[src/rtl/trap_if.sv]
// Trap controller bus: stage exception requests, CSR access port,
// pipeline flush and PC redirect handshake.
interface trap_if;
    logic [2:0]  req_valid;
    logic [14:0] req_cause;
    logic [95:0] req_pc;
    logic [95:0] req_tval;
    logic        mret_valid;
    logic        csr_we;
    logic [11:0] csr_addr;
    logic [31:0] csr_wdata;
    logic [31:0] csr_rdata;
    logic        flush;
    logic        redirect_valid;
    logic [31:0] redirect_pc;
    logic        redirect_ready;
    logic        busy;
    logic        trap_taken;

    modport master (
        output req_valid, req_cause, req_pc, req_tval, mret_valid,
        output csr_we, csr_addr, csr_wdata, redirect_ready,
        input  csr_rdata, flush, redirect_valid, redirect_pc,
        input  busy, trap_taken
    );

    modport slave (
        input  req_valid, req_cause, req_pc, req_tval, mret_valid,
        input  csr_we, csr_addr, csr_wdata, redirect_ready,
        output csr_rdata, flush, redirect_valid, redirect_pc,
        output busy, trap_taken
    );
endinterface

[src/rtl/trap_controller.sv]
// Machine-mode trap entry/exit sequencer and owner of mtvec, mepc,
// mcause and mtval (direct mode only).
module trap_controller #(
    parameter int          XLEN      = 32,
    parameter logic [31:0] MTVEC_RST = 32'h0000_0004
) (
    input logic   clk,
    input logic   rst,
    trap_if.slave bus
);
    typedef enum logic [2:0] {
        IDLE, FLUSH, WRITE, REDIRECT, MRET_FLUSH, MRET_REDIRECT
    } state_e;

    localparam logic [XLEN-1:0] ALIGN = ~XLEN'(3);

    state_e          state_q, state_d;
    logic [XLEN-1:0] mtvec_q, mtvec_d;
    logic [XLEN-1:0] mepc_q, mepc_d;
    logic [XLEN-1:0] mcause_q, mcause_d;
    logic [XLEN-1:0] mtval_q, mtval_d;
    logic [4:0]      cap_cause_q, cap_cause_d;
    logic [XLEN-1:0] cap_pc_q, cap_pc_d;
    logic [XLEN-1:0] cap_tval_q, cap_tval_d;
    logic [XLEN-1:0] rpc_q, rpc_d;

    logic [4:0]      sel_cause;
    logic [XLEN-1:0] sel_pc;
    logic [XLEN-1:0] sel_tval;

    // Oldest stage (memory) has priority over decode and fetch.
    always_comb begin
        sel_cause = '0;
        sel_pc    = '0;
        sel_tval  = '0;
        priority case (1'b1)
            bus.req_valid[2]: begin
                sel_cause = bus.req_cause[14:10];
                sel_pc    = bus.req_pc[2*XLEN +: XLEN];
                sel_tval  = bus.req_tval[2*XLEN +: XLEN];
            end
            bus.req_valid[1]: begin
                sel_cause = bus.req_cause[9:5];
                sel_pc    = bus.req_pc[XLEN +: XLEN];
                sel_tval  = bus.req_tval[XLEN +: XLEN];
            end
            bus.req_valid[0]: begin
                sel_cause = bus.req_cause[4:0];
                sel_pc    = bus.req_pc[0 +: XLEN];
                sel_tval  = bus.req_tval[0 +: XLEN];
            end
            default: ;
        endcase
    end

    always_comb begin
        state_d     = state_q;
        cap_cause_d = cap_cause_q;
        cap_pc_d    = cap_pc_q;
        cap_tval_d  = cap_tval_q;
        rpc_d       = rpc_q;
        unique case (state_q)
            IDLE: begin
                if (|bus.req_valid) begin
                    state_d     = FLUSH;
                    cap_cause_d = sel_cause;
                    cap_pc_d    = sel_pc & ALIGN;
                    cap_tval_d  = sel_tval;
                end else if (bus.mret_valid) begin
                    state_d = MRET_FLUSH;
                end
            end
            FLUSH: state_d = WRITE;
            WRITE: begin
                state_d = REDIRECT;
                rpc_d   = mtvec_q;
            end
            REDIRECT: begin
                if (bus.redirect_ready) state_d = IDLE;
            end
            MRET_FLUSH: begin
                state_d = MRET_REDIRECT;
                rpc_d   = mepc_q;
            end
            MRET_REDIRECT: begin
                if (bus.redirect_ready) state_d = IDLE;
            end
            default: state_d = IDLE;
        endcase
    end

    // Trap update overrides a same-cycle software write.
    always_comb begin
        mtvec_d  = mtvec_q;
        mepc_d   = mepc_q;
        mcause_d = mcause_q;
        mtval_d  = mtval_q;
        if (bus.csr_we) begin
            unique case (bus.csr_addr)
                12'h305: mtvec_d  = bus.csr_wdata & ALIGN;
                12'h341: mepc_d   = bus.csr_wdata & ALIGN;
                12'h342: mcause_d = bus.csr_wdata;
                12'h343: mtval_d  = bus.csr_wdata;
                default: ;
            endcase
        end
        if (state_q == WRITE) begin
            mepc_d   = cap_pc_q;
            mcause_d = {{(XLEN-5){1'b0}}, cap_cause_q};
            mtval_d  = cap_tval_q;
        end
    end

    always_ff @(posedge clk or posedge rst) begin
        if (rst) begin
            state_q     <= IDLE;
            mtvec_q     <= MTVEC_RST;
            mepc_q      <= '0;
            mcause_q    <= '0;
            mtval_q     <= '0;
            cap_cause_q <= '0;
            cap_pc_q    <= '0;
            cap_tval_q  <= '0;
            rpc_q       <= '0;
        end else begin
            state_q     <= state_d;
            mtvec_q     <= mtvec_d;
            mepc_q      <= mepc_d;
            mcause_q    <= mcause_d;
            mtval_q     <= mtval_d;
            cap_cause_q <= cap_cause_d;
            cap_pc_q    <= cap_pc_d;
            cap_tval_q  <= cap_tval_d;
            rpc_q       <= rpc_d;
        end
    end

    always_comb begin
        bus.csr_rdata = '0;
        unique case (bus.csr_addr)
            12'h305: bus.csr_rdata = mtvec_q;
            12'h341: bus.csr_rdata = mepc_q;
            12'h342: bus.csr_rdata = mcause_q;
            12'h343: bus.csr_rdata = mtval_q;
            default: ;
        endcase
    end

    assign bus.flush          = (state_q == FLUSH) || (state_q == MRET_FLUSH);
    assign bus.redirect_valid = (state_q == REDIRECT) || (state_q == MRET_REDIRECT);
    assign bus.redirect_pc    = rpc_q;
    assign bus.busy           = (state_q != IDLE);
    assign bus.trap_taken     = (state_q == REDIRECT) && bus.redirect_ready;
endmodule

[src/flat_wrapper.sv]
// flat-port wrapper written by rule: the top's interface ports become plain ports
module trap_controller_flat 
#(
    parameter int          XLEN      = 32,
    parameter logic [31:0] MTVEC_RST = 32'h0000_0004
)
  (clk, rst, bus_req_valid, bus_req_cause, bus_req_pc, bus_req_tval, bus_mret_valid, bus_csr_we, bus_csr_addr, bus_csr_wdata, bus_redirect_ready, bus_csr_rdata, bus_flush, bus_redirect_valid, bus_redirect_pc, bus_busy, bus_trap_taken);
  trap_if bus_i ();
  input logic clk;
  input logic rst;
  input wire logic [$bits(bus_i.req_valid)-1:0] bus_req_valid;
  input wire logic [$bits(bus_i.req_cause)-1:0] bus_req_cause;
  input wire logic [$bits(bus_i.req_pc)-1:0] bus_req_pc;
  input wire logic [$bits(bus_i.req_tval)-1:0] bus_req_tval;
  input wire logic [$bits(bus_i.mret_valid)-1:0] bus_mret_valid;
  input wire logic [$bits(bus_i.csr_we)-1:0] bus_csr_we;
  input wire logic [$bits(bus_i.csr_addr)-1:0] bus_csr_addr;
  input wire logic [$bits(bus_i.csr_wdata)-1:0] bus_csr_wdata;
  input wire logic [$bits(bus_i.redirect_ready)-1:0] bus_redirect_ready;
  output wire logic [$bits(bus_i.csr_rdata)-1:0] bus_csr_rdata;
  output wire logic [$bits(bus_i.flush)-1:0] bus_flush;
  output wire logic [$bits(bus_i.redirect_valid)-1:0] bus_redirect_valid;
  output wire logic [$bits(bus_i.redirect_pc)-1:0] bus_redirect_pc;
  output wire logic [$bits(bus_i.busy)-1:0] bus_busy;
  output wire logic [$bits(bus_i.trap_taken)-1:0] bus_trap_taken;
  assign bus_i.req_valid = bus_req_valid;
  assign bus_i.req_cause = bus_req_cause;
  assign bus_i.req_pc = bus_req_pc;
  assign bus_i.req_tval = bus_req_tval;
  assign bus_i.mret_valid = bus_mret_valid;
  assign bus_i.csr_we = bus_csr_we;
  assign bus_i.csr_addr = bus_csr_addr;
  assign bus_i.csr_wdata = bus_csr_wdata;
  assign bus_i.redirect_ready = bus_redirect_ready;
  assign bus_csr_rdata = bus_i.csr_rdata;
  assign bus_flush = bus_i.flush;
  assign bus_redirect_valid = bus_i.redirect_valid;
  assign bus_redirect_pc = bus_i.redirect_pc;
  assign bus_busy = bus_i.busy;
  assign bus_trap_taken = bus_i.trap_taken;
  trap_controller #(.XLEN(XLEN), .MTVEC_RST(MTVEC_RST)) u_core (.clk(clk), .rst(rst), .bus(bus_i));
endmodule
[config.mk]
export PLATFORM = asap7
export DESIGN_NAME = trap_controller_flat
export DESIGN_NICKNAME = d
export VERILOG_FILES = /design/src/rtl/trap_if.sv /design/src/rtl/trap_controller.sv /design/src/flat_wrapper.sv
export SDC_FILE = /design/constraint.sdc
export NUM_CORES = 1
export LEC_CHECK = 0
export ABC_AREA = 1
export BUFFER_PORTS_ARGS = -buffer_cell BUFx2_ASAP7_75t_R
export CORE_ASPECT_RATIO = 0.75
export CORE_MARGIN = 1
export CORE_UTILIZATION = 30
export CORNER = WC
export CTS_CLUSTER_DIAMETER = 10
export DETAILED_ROUTE_END_ITERATION = 6
export GPL_ROUTABILITY_DRIVEN = 0
export HOLD_SLACK_MARGIN = 3.0
export SETUP_SLACK_MARGIN = 50.0
export SLEW_MARGIN = 15
export SYNTH_ARGS = -nofsm -noshare
export SYNTH_HDL_FRONTEND = slang
export SYNTH_SLANG_ARGS = --single-unit
[constraint.sdc]
# times in ps, capacitances in fF
create_clock -name clk -period 2900 [get_ports clk]
set_input_delay 580 -clock clk [delete_from_list [all_inputs] [get_ports clk]]
set_output_delay 580 -clock clk [all_outputs]
set_load 0.5 [all_outputs]
==> reports/results.ini, run 1 <==
[outcome]
status=completed

[power]
clkPwrFrac=0.186
ir_drop_uv=387
seqPwrFrac=0.317
swShare=0.414
cellInternalPower_mw=0.214
cellLeakagePower_nw=2400
p_per_area_nw_per_um2=1430
netSwitchingPower_mw=0.153
pwr-share-comb=0.498

[global_route]
grt_overflow=0
first_global_vias=15405
grt.total_usage=0.0868
grt_max_degree=76
grt_pass1_wl_um=9120

[clock_network]
clk_latency_ps=127
cts_tree=done
clkTransAtPathRegs_ps=21
cts_setup_buffers=0
cts_buffers=19
ctsResizeCount=0
h-tree-depth=1
clock-root-buffer=BUFx8
ctsHoldBuffers=0
cts_sinks=224
clockBufferDepth=3

[routing]
drt-pass1-iter-count=4
wl_m4_um=675
m3_length_um=2580
first_iter_violations=329
viasPerCell=6.81
ant_nets=0
drcViolationCount=0
wl_per_cell_um=2.48
m2_length_um=2680
route.final.wire_length_um=6130
via_count=16829

[die]
die_h_um=25.3
die_w_um=33.1
io_pins=327
core_area_um2=721
num_rows=86
start_util=0.302
dieArea_um2=837

[timing]
fin_crit_sh=0.615
timing.slew.headroom=0.167
max_freq_ghz=0.561
rsz0062_at_grt=false
finalHoldViolCount=0
drv_slew=0
fin_tns_setup_ps=0
tightestPinTransition_ps=267
skew_ps=12.9
fin_ws_ps=1116
holdWs_ps=81.7
fin_crit_ps=1784
setup_viol=0

[worst_hold_path]
hold_class=reg -> reg

[logic_synthesis]
netlist_area_um2=217
ys_types=31
synthCells=1771
synth_top_area_share=0.391
ys_seq_elements=224
synth_area_per_cell_um2=0.123
synth_area_leader_cell=DFFASRHQNx1
ys.warnings.count=1
synth_seq_area_share=0.391
synth.top_cells.by_area=DFFASRHQNx1 (39%), NAND2x1 (15%), INVx1 (6.6%)

[final_layout]
antennaDiodeCount=0
final_util=0.359
nets=2502
area_growth_pct=19.0
drive_gt1_frac=0.213
multiInputGateArea_um2=108
fill_cells=3578
seq_area_um2=84.9
final_cells=2471

[worst_setup_path]
crit_path_end_kind=primary output
crit_path_max_fanout=32
r2r_slack_ps=2084
crit_required_ps=2320
crit_path_start_kind=input pin
crit_type=in -> out
critical_path_arrival_ps=1204

[place]
place_inst=2434
dp_hpwl_um=4610
pre_cts_slack_ps=1130
portBuffers=318

[flow_run]
maxCapViolCount=0

==> power groups by stage <==
stage	registers [mW]	logic, mW	clock network [mW]
floorplan	0.117	0.152	0
global placement	0.118	0.182	0
detailed placement	0.119	0.183	0
CTS	0.117	0.184	0.0694
global route	0.119	0.196	0.0719
finish	0.117	0.184	0.0685
==> through the flow <==
stage                     instance area, um2  total power [mW]
after floorplan                          227             0.269
final                                    259             0.369
after CTS                                258             0.370
after global routing                     259             0.386
after detailed placement                 250             0.302
after global placement                   250             0.300
==> metal layers <==
| metal | vias to the layer above | global-route usage | part of all wire |
|---|---|---|---|
| M6 | 0 | 0 | 0 |
| M1 | 6309 | - | - |
| M7 | - | 0 | 0 |
| M5 | 0 | 0.0152 | 0.032 |
| M2 | 9306 | 0.227 | 0.44 |
| M3 | 1023 | 0.153 | 0.42 |
| M4 | 191 | 0.0327 | 0.11 |
==> cells in the final DEF, fill, tap and decap left out, types with 3 or more instances in the layout <==
cell type	synthesis	final
NOR2x1	103	103
NOR3x1	5	5
TIEHIx1	1	224
NOR2x2	4	4
AND3x1	71	71
BUFx8	0	5
INVx3	1	4
OAI21x1	98	98
OR4x1	31	31
BUFx3	20	9
INVx2	4	4
AO21x1	161	161
AND2x2	3	3
BUFx2	102	334
BUFx16f	0	16
DFFASRHQNx1	224	224
INVx1	329	326
AOI22x1	90	90
NAND2x2	4	4
BUFx6f	2	4
NAND2x1	362	362
AOI21x1	73	73
BUFx5	1	3
INVx4	1	3
OA21x2	71	71
==> worst paths after layout <==
check                                           startpoint                                endpoint  cells past startpoint
max in group asynchronous                              rst       u_core.cap_tval_q[14]$_DFFE_PP0P_                      4
min in group asynchronous                              rst  u_core.bus.redirect_pc[24]$_DFFE_PP0P_                      2
max reg2reg                  u_core.state_q[1]$_DFFE_PP0P_       u_core.cap_tval_q[10]$_DFFE_PP0P_                      7
min reg2reg                u_core.mcause_q[18]$_DFFE_PP0P_         u_core.mcause_q[18]$_DFFE_PP0P_                      1
min                        u_core.mcause_q[18]$_DFFE_PP0P_         u_core.mcause_q[18]$_DFFE_PP0P_                      1
max                                        bus_csr_addr[4]                       bus_csr_rdata[12]                     10
==> cell families (layout without fill, tap and decap cells) <==
family                 count (synthesis)  after routing  synth area share
other                                  2            226          0.000402
AO/OA/AOI/OAI                        495            495             0.251
AND/OR/NAND/NOR                      589            589             0.245
XOR/XNOR                               1              1          0.000738
flip-flops                           224            224             0.391
buffers and inverters                460            720             0.112
==> critical path, cell delays in order <==
cell     delay, ps
BUFx2           24
NOR2x2          22
INVx1           26
NOR2x1          29
NAND2x2        110
NOR2x1         155
BUFx2          129
AOI22x1         46
NAND2x1         27
BUFx2           34
==> flip-flops by register name (all words and copies together), names as in the netlist <==
name and count:
u_core.cap_tval_q 32, u_core.cap_cause_q 5, u_core.mtval_q 32, u_core.state_q 3, u_core.mcause_q 32, u_core.mtvec_q 30
u_core.bus.redirect_pc 30, u_core.cap_pc_q 30, u_core.mepc_q 30
==> synthesized netlist by cell type <==
cell and count:
BUFx3 20, INVx2 4, AO21x1 161, NOR3x1 5, NOR2x1 103, OR2x2 1, XOR2x2 1, NOR3x2 1
AND4x1 1, TIEHIx1 1, NAND3x1 2, AO22x1 2, AOI21x1 73, AOI22x1 90, BUFx6f 2, BUFx5 1
DFFASRHQNx1 224, AND2x2 3, OR4x1 31, AND3x1 71, NAND2x1 362, INVx3 1, NOR2x2 4, TIELOx1 1
AND3x2 1, INVx1 329, OAI21x1 98, OA21x2 71, BUFx2 102, NAND2x2 4, INVx4 1
==> area by class of cell <==
type                            count  area share
Inverter                          335      0.0576
Multi-Input combinational cell   1085       0.417
Sequential cell                   224       0.328
Tap cell                          216      0.0243
Tie cell                          226      0.0382
Timing Repair Buffer              352       0.103
Clock buffer                       23      0.0238
Clock inverter                     10     0.00772
No activity file was read; power rests on OpenSTA's default activity.
==> run 2: changes to the inputs <==
ABC_AREA = 0   (was 1)
clock period = 1550 ps   (was 2900 ps; I/O delays follow)
==> run 2 against run 1 <==
Against the previous run:
- count of clock-buffer cells in the layout shrank 2
- synthesized area increased by 2.5%
- synthesized cell count down 3.9%
- via count rose by 7.5%
- sequential power grew 94%
- worst setup slack got worse by 750 ps
- non-clock buffer count up 2
- clock skew is 0.60 ps lower
- power is 65% higher
- sequential share of layout area rose by 0.40 points
- largest power group unchanged
==> reports/results.ini, run 2 <==
[routing]
drcViolationCount=0
route.final.wire_length_um=6810
wl_per_cell_um=2.93
drt-pass1-iter-count=4
viasPerCell=7.79
ant_nets=0
via_count=18088
first_iter_violations=563

[die]
die_h_um=25.6
start_util=0.302
num_rows=87
io_pins=327
dieArea_um2=857
core_area_um2=738
die_w_um=33.5

[global_route]
grt_pass1_wl_um=9820
grt_overflow=0
grt.total_usage=0.0928
first_global_vias=15737
grt_max_degree=78

[timing]
holdWs_ps=83.3
fin_tns_setup_ps=0
finalHoldViolCount=0
timing.slew.headroom=0.202
tightestPinTransition_ps=255
setup_viol=0
drv_slew=0
fin_ws_ps=364
skew_ps=12.3
fin_crit_ps=1186
rsz0062_at_grt=false
max_freq_ghz=0.843
fin_crit_sh=0.765

[power]
clkPwrFrac=0.196
p_per_area_nw_per_um2=2380
swShare=0.376
netSwitchingPower_mw=0.229
power_mw=0.609
ir_drop_uv=1160
pwr-share-comb=0.431
cellInternalPower_mw=0.378
cellLeakagePower_nw=2610
seqPwrFrac=0.373

[logic_synthesis]
async_reset_ff_frac=1.00
synth_area_per_cell_um2=0.131
synth_ff_type=DFFASRHQNx1
ys.warnings.count=1
netlist_area_um2=223
synthTopCellsByCount=DFFASRHQNx1 (224), NAND2x1 (206), INVx1 (177)
ys_types=34
synth_area_leader_cell=DFFASRHQNx1
yosysMostFrequentCell=DFFASRHQNx1
synthCells=1702
synth_top_area_share=0.381
synth_seq_area_share=0.381
ys_seq_elements=224
synth.top_cells.by_area=DFFASRHQNx1 (38%), OA211x2 (8.2%), NAND2x1 (8.1%)

[final_layout]
fill_cells=3517
drive_gt1_frac=0.362
fin_area_um2=256
nets=2353
area_growth_pct=14.7
top_regs=u_core.cap_tval_q x32, u_core.mcause_q x32, u_core.mtval_q x32
final_cells=2323
layout_commonest_cell=BUFx2
multiInputGateArea_um2=113
antennaDiodeCount=0
final_util=0.346
seq_area_um2=84.9
final_cell_mix=BUFx2 (338), DFFASRHQNx1 (224), TIEHIx1 (224)

[clock_network]
cts_sinks=224
clockBufferDepth=3
cts_setup_buffers=0
h-tree-depth=1
ctsResizeCount=0
clkTransAtPathRegs_ps=22
clk_latency_ps=127
cts_tree=done
clock-root-buffer=BUFx8
cts_buffers=17
ctsHoldBuffers=0

[place]
portBuffers=318
pre_cts_slack_ps=374
dp_hpwl_um=5020
place_inst=2291
placed_area_um2=248

[outcome]
status=completed

[worst_setup_path]
critical-path-top-delay-family=buffers and inverters
cpMostUsedCell=BUFx2
crit_required_ps=1240
crit_path_max_fanout=34
critical-path-max-stage-delay_ps=125
crit_path_start_kind=input pin
crit_chain=BUFx2 > INVx2 > OR4x1 > BUFx2 > OA33x2 > OAI21x1 > BUFx2
critical_path_arrival_ps=876
crit_path_end_kind=primary output
crit_type=in -> out
crit_buf_inv=4
cpMaxStageDelayCell=OR4x1

[worst_hold_path]
hold_class=reg -> reg

[flow_run]
maxCapViolCount=0

-- run 2: worst paths after layout --
| check | start | cells past startpoint | slack (ps) | endpoint |
|---|---|---|---|---|
| max | bus_csr_addr[0] | 7 | 364 | bus_csr_rdata[22] |
| min | u_core.cap_tval_q[2]$_DFFE_PP0P_ | 1 | 83 | u_core.cap_tval_q[2]$_DFFE_PP0P_ |
| max reg2reg | u_core.state_q[0]$_DFFE_PP0P_ | 6 | 707 | u_core.mtval_q[30]$_DFFE_PP0P_ |
| min reg2reg | u_core.cap_tval_q[2]$_DFFE_PP0P_ | 1 | 83 | u_core.cap_tval_q[2]$_DFFE_PP0P_ |
| max in group asynchronous | rst | 4 | 936 | u_core.mtvec_q[4]$_DFFE_PP0P_ |
| min in group asynchronous | rst | 2 | 216 | u_core.cap_pc_q[21]$_DFFE_PP0P_ |
-- run 2: power by group through the flow --
stage / combinational (mW) / clock [mW] / sequential [mW]
floorplan: 0.232 / 0 / 0.218
global placement: 0.257 / 0 / 0.228
detailed placement: 0.259 / 0 / 0.229
CTS: 0.260 / 0.120 / 0.226
global route: 0.277 / 0.125 / 0.230
finish: 0.263 / 0.119 / 0.227
-- run 2: cells by family (layout without fill, tap and decap cells) --
group,count (synthesis),in the layout,share of synthesized area
AO/OA/AOI/OAI,641,641,0.321
AND/OR/NAND/NOR,448,448,0.184
buffers and inverters,385,564,0.112
flip-flops,224,224,0.381
other,2,226,0.000393
XOR/XNOR,2,2,0.00144
-- run 2: cell type report --
type                            count  share of cell area
Clock buffer                       21              0.0226
Clock inverter                      9             0.00564
Inverter                          180              0.0314
Multi-Input combinational cell   1091               0.441
Sequential cell                   224               0.332
Tap cell                          218              0.0249
Tie cell                          226              0.0387
Timing Repair Buffer              354               0.103
-- run 2: layer usage --
layer	wire length [um]	global-route usage	vias to the layer above
M3	2770	0.156	1438
M4	978	0.0453	217
M5	243	0.0176	2
M6	1	0	0
M2	2820	0.241	9975
M7	0	0	-
M1	-	-	6456
==> run 3: changes to the inputs <==
ABC_AREA = 1   (was 0)
clock period = 1105 ps   (was 1550 ps; I/O delays follow)
==> run 3 against run 2 <==
Against the previous run:
- via count shrank 6.9%
- sequential share of layout area shrank 0.29 points
- count of clock-buffer cells in the layout grew 2
- utilization grew 1.1 points
- non-clock buffer count shrank 2
- power grew 57%
- die area shrank 2.3%
- cell count grew 6.3%
- largest cell class unchanged
- critical path type unchanged
==> reports/results.ini, run 3 (synthesis gave the netlist of run 1 again) <==
[worst_setup_path]
r2r_slack_ps=509
critical_path_arrival_ps=697
crit_path_start_kind=input pin
r2r-end=u_core.mcause_q[1]$_DFFE_PP0P_
cp-startpoint=bus_csr_addr[4]
endpoint=bus_csr_rdata[2]
crit_required_ps=884
crit_path_max_fanout=32
crit_path_end_kind=primary output
crit_type=in -> out
rr_startpoint=u_core.state_q[2]$_DFFE_PP0P_
reg2reg_depth=8

[clock_network]
cts_tree=done
h-tree-depth=1
ctsHoldBuffers=0
cts_buffers=18
clockBufferDepth=3
ctsResizeCount=0
clk_latency_ps=124
cts_sinks=224
clkTransAtPathRegs_ps=22
cts_setup_buffers=0
clock-root-buffer=BUFx8

[die]
start_util=0.302
io_pins=327
num_rows=86
core_area_um2=721
die_w_um=33.1
die_h_um=25.3
dieArea_um2=837

[power]
ir_drop_uv=1080
cellLeakagePower_nw=2390
power_mw=0.958
p_per_area_nw_per_um2=3710

[timing]
fin_crit_sh=0.831
drv_slew=0
setup_viol=0
finalHoldViolCount=0
skew_ps=11.2
fin_tns_setup_ps=0
max_freq_ghz=1.09
timing.slew.headroom=0.223
rsz0062_at_grt=false
fin_crit_ps=918
tightestPinTransition_ps=249

[global_route]
grt_max_degree=74
grt.total_usage=0.0884
grt_pass1_wl_um=9290
grt_overflow=0
first_global_vias=15410

[final_layout]
layout_commonest_cell=NAND2x1
antennaDiodeCount=0
top_regs=u_core.cap_tval_q x32, u_core.mcause_q x32, u_core.mtval_q x32
nets=2501
final_cell_mix=NAND2x1 (362), BUFx2 (335), INVx1 (326)
drive_gt1_frac=0.212
final_cells=2469
area_growth_pct=18.6

[routing]
via_count=16846
first_iter_violations=304
drt-pass1-iter-count=3
route.final.wire_length_um=6260
wl_per_cell_um=2.54
ant_nets=0
viasPerCell=6.82
drcViolationCount=0

[place]
dp_hpwl_um=4660
portBuffers=318
place_inst=2436

[outcome]
status=completed

[worst_hold_path]
hold_class=reg -> reg

[flow_run]
maxCapViolCount=0

[run 3: cell types whose count changed in the layout (fill, tap and decap cells not counted), moves of 37 or more]
cell and delta:
OA21x2 -38, AND4x1 -37, INVx1 +151, AOI21x1 -54, NAND2x1 +156, NOR2x1 +70
OA211x2 -157, AO21x1 +66, AND3x1 +37, AOI22x1 +90
[run 3: how the worst min path moves through the flow]
stage                     cells after the start                       startpoint                              end
after floorplan                               1  u_core.mcause_q[10]$_DFFE_PP0P_  u_core.mcause_q[10]$_DFFE_PP0P_
after CTS                                     1  u_core.mcause_q[20]$_DFFE_PP0P_  u_core.mcause_q[20]$_DFFE_PP0P_
after global placement                        1  u_core.mcause_q[22]$_DFFE_PP0P_  u_core.mcause_q[22]$_DFFE_PP0P_
after detailed placement                      1  u_core.mcause_q[28]$_DFFE_PP0P_  u_core.mcause_q[28]$_DFFE_PP0P_
final                                         1   u_core.mcause_q[5]$_DFFE_PP0P_   u_core.mcause_q[5]$_DFFE_PP0P_
after global routing                          1  u_core.mcause_q[28]$_DFFE_PP0P_  u_core.mcause_q[28]$_DFFE_PP0P_
[run 3: power by group]
| part | internal, mW | switching, mW |
|---|---|---|
| Sequential | 0.276 | 0.0295 |
| Combinational | 0.183 | 0.290 |
| Clock | 0.0975 | 0.0794 |
| Total | 0.557 | 0.399 |
[run 3: area by class of cell]
type / count / area (um2)
multi-input cells: 1085 / 108
repair buffers: 352 / 26.2
well taps: 216 / 6.30
tie cells: 226 / 9.89
clock inverters: 8 / 1.34
clock buffers: 23 / 6.28
fillers: 3728 / 463
inverters: 335 / 14.9
flip-flops and latches: 224 / 84.9
[run 3: per-layer routing]
layer  vias to the layer above  wire (um)  GRT usage  part of all wire
M1                        6306          -          -                 -
M2                        9281       2740      0.229              0.44
M3                        1059       2600      0.154              0.42
M4                         198        704     0.0350              0.11
M5                           2        211     0.0166             0.034
M6                           0          0          0                 0
M7                           -          0          0                 0
[run 3: worst max-delay path, cell delays in order]
cell	delay [ps]
BUFx2	24
NOR2x2	22
INVx1	26
NOR2x1	28
NAND2x2	108
NOR2x1	45
BUFx3	93
AOI22x1	45
NAND2x1	27
BUFx2	34
[run 3: through the flow]
stage | worst slack [ps] | hold slack, ps | cell area (um2) | util
after global routing | 177 | 83.9 | 258 | 0.358
after CTS | 193 | 82.9 | 258 | 0.357
after floorplan | 203 | 79.5 | 227 | -
after detailed placement | 193 | 83.0 | 250 | 0.347
after global placement | 193 | 81.7 | 250 | 0.347
final | 187 | 81.8 | 258 | 0.358
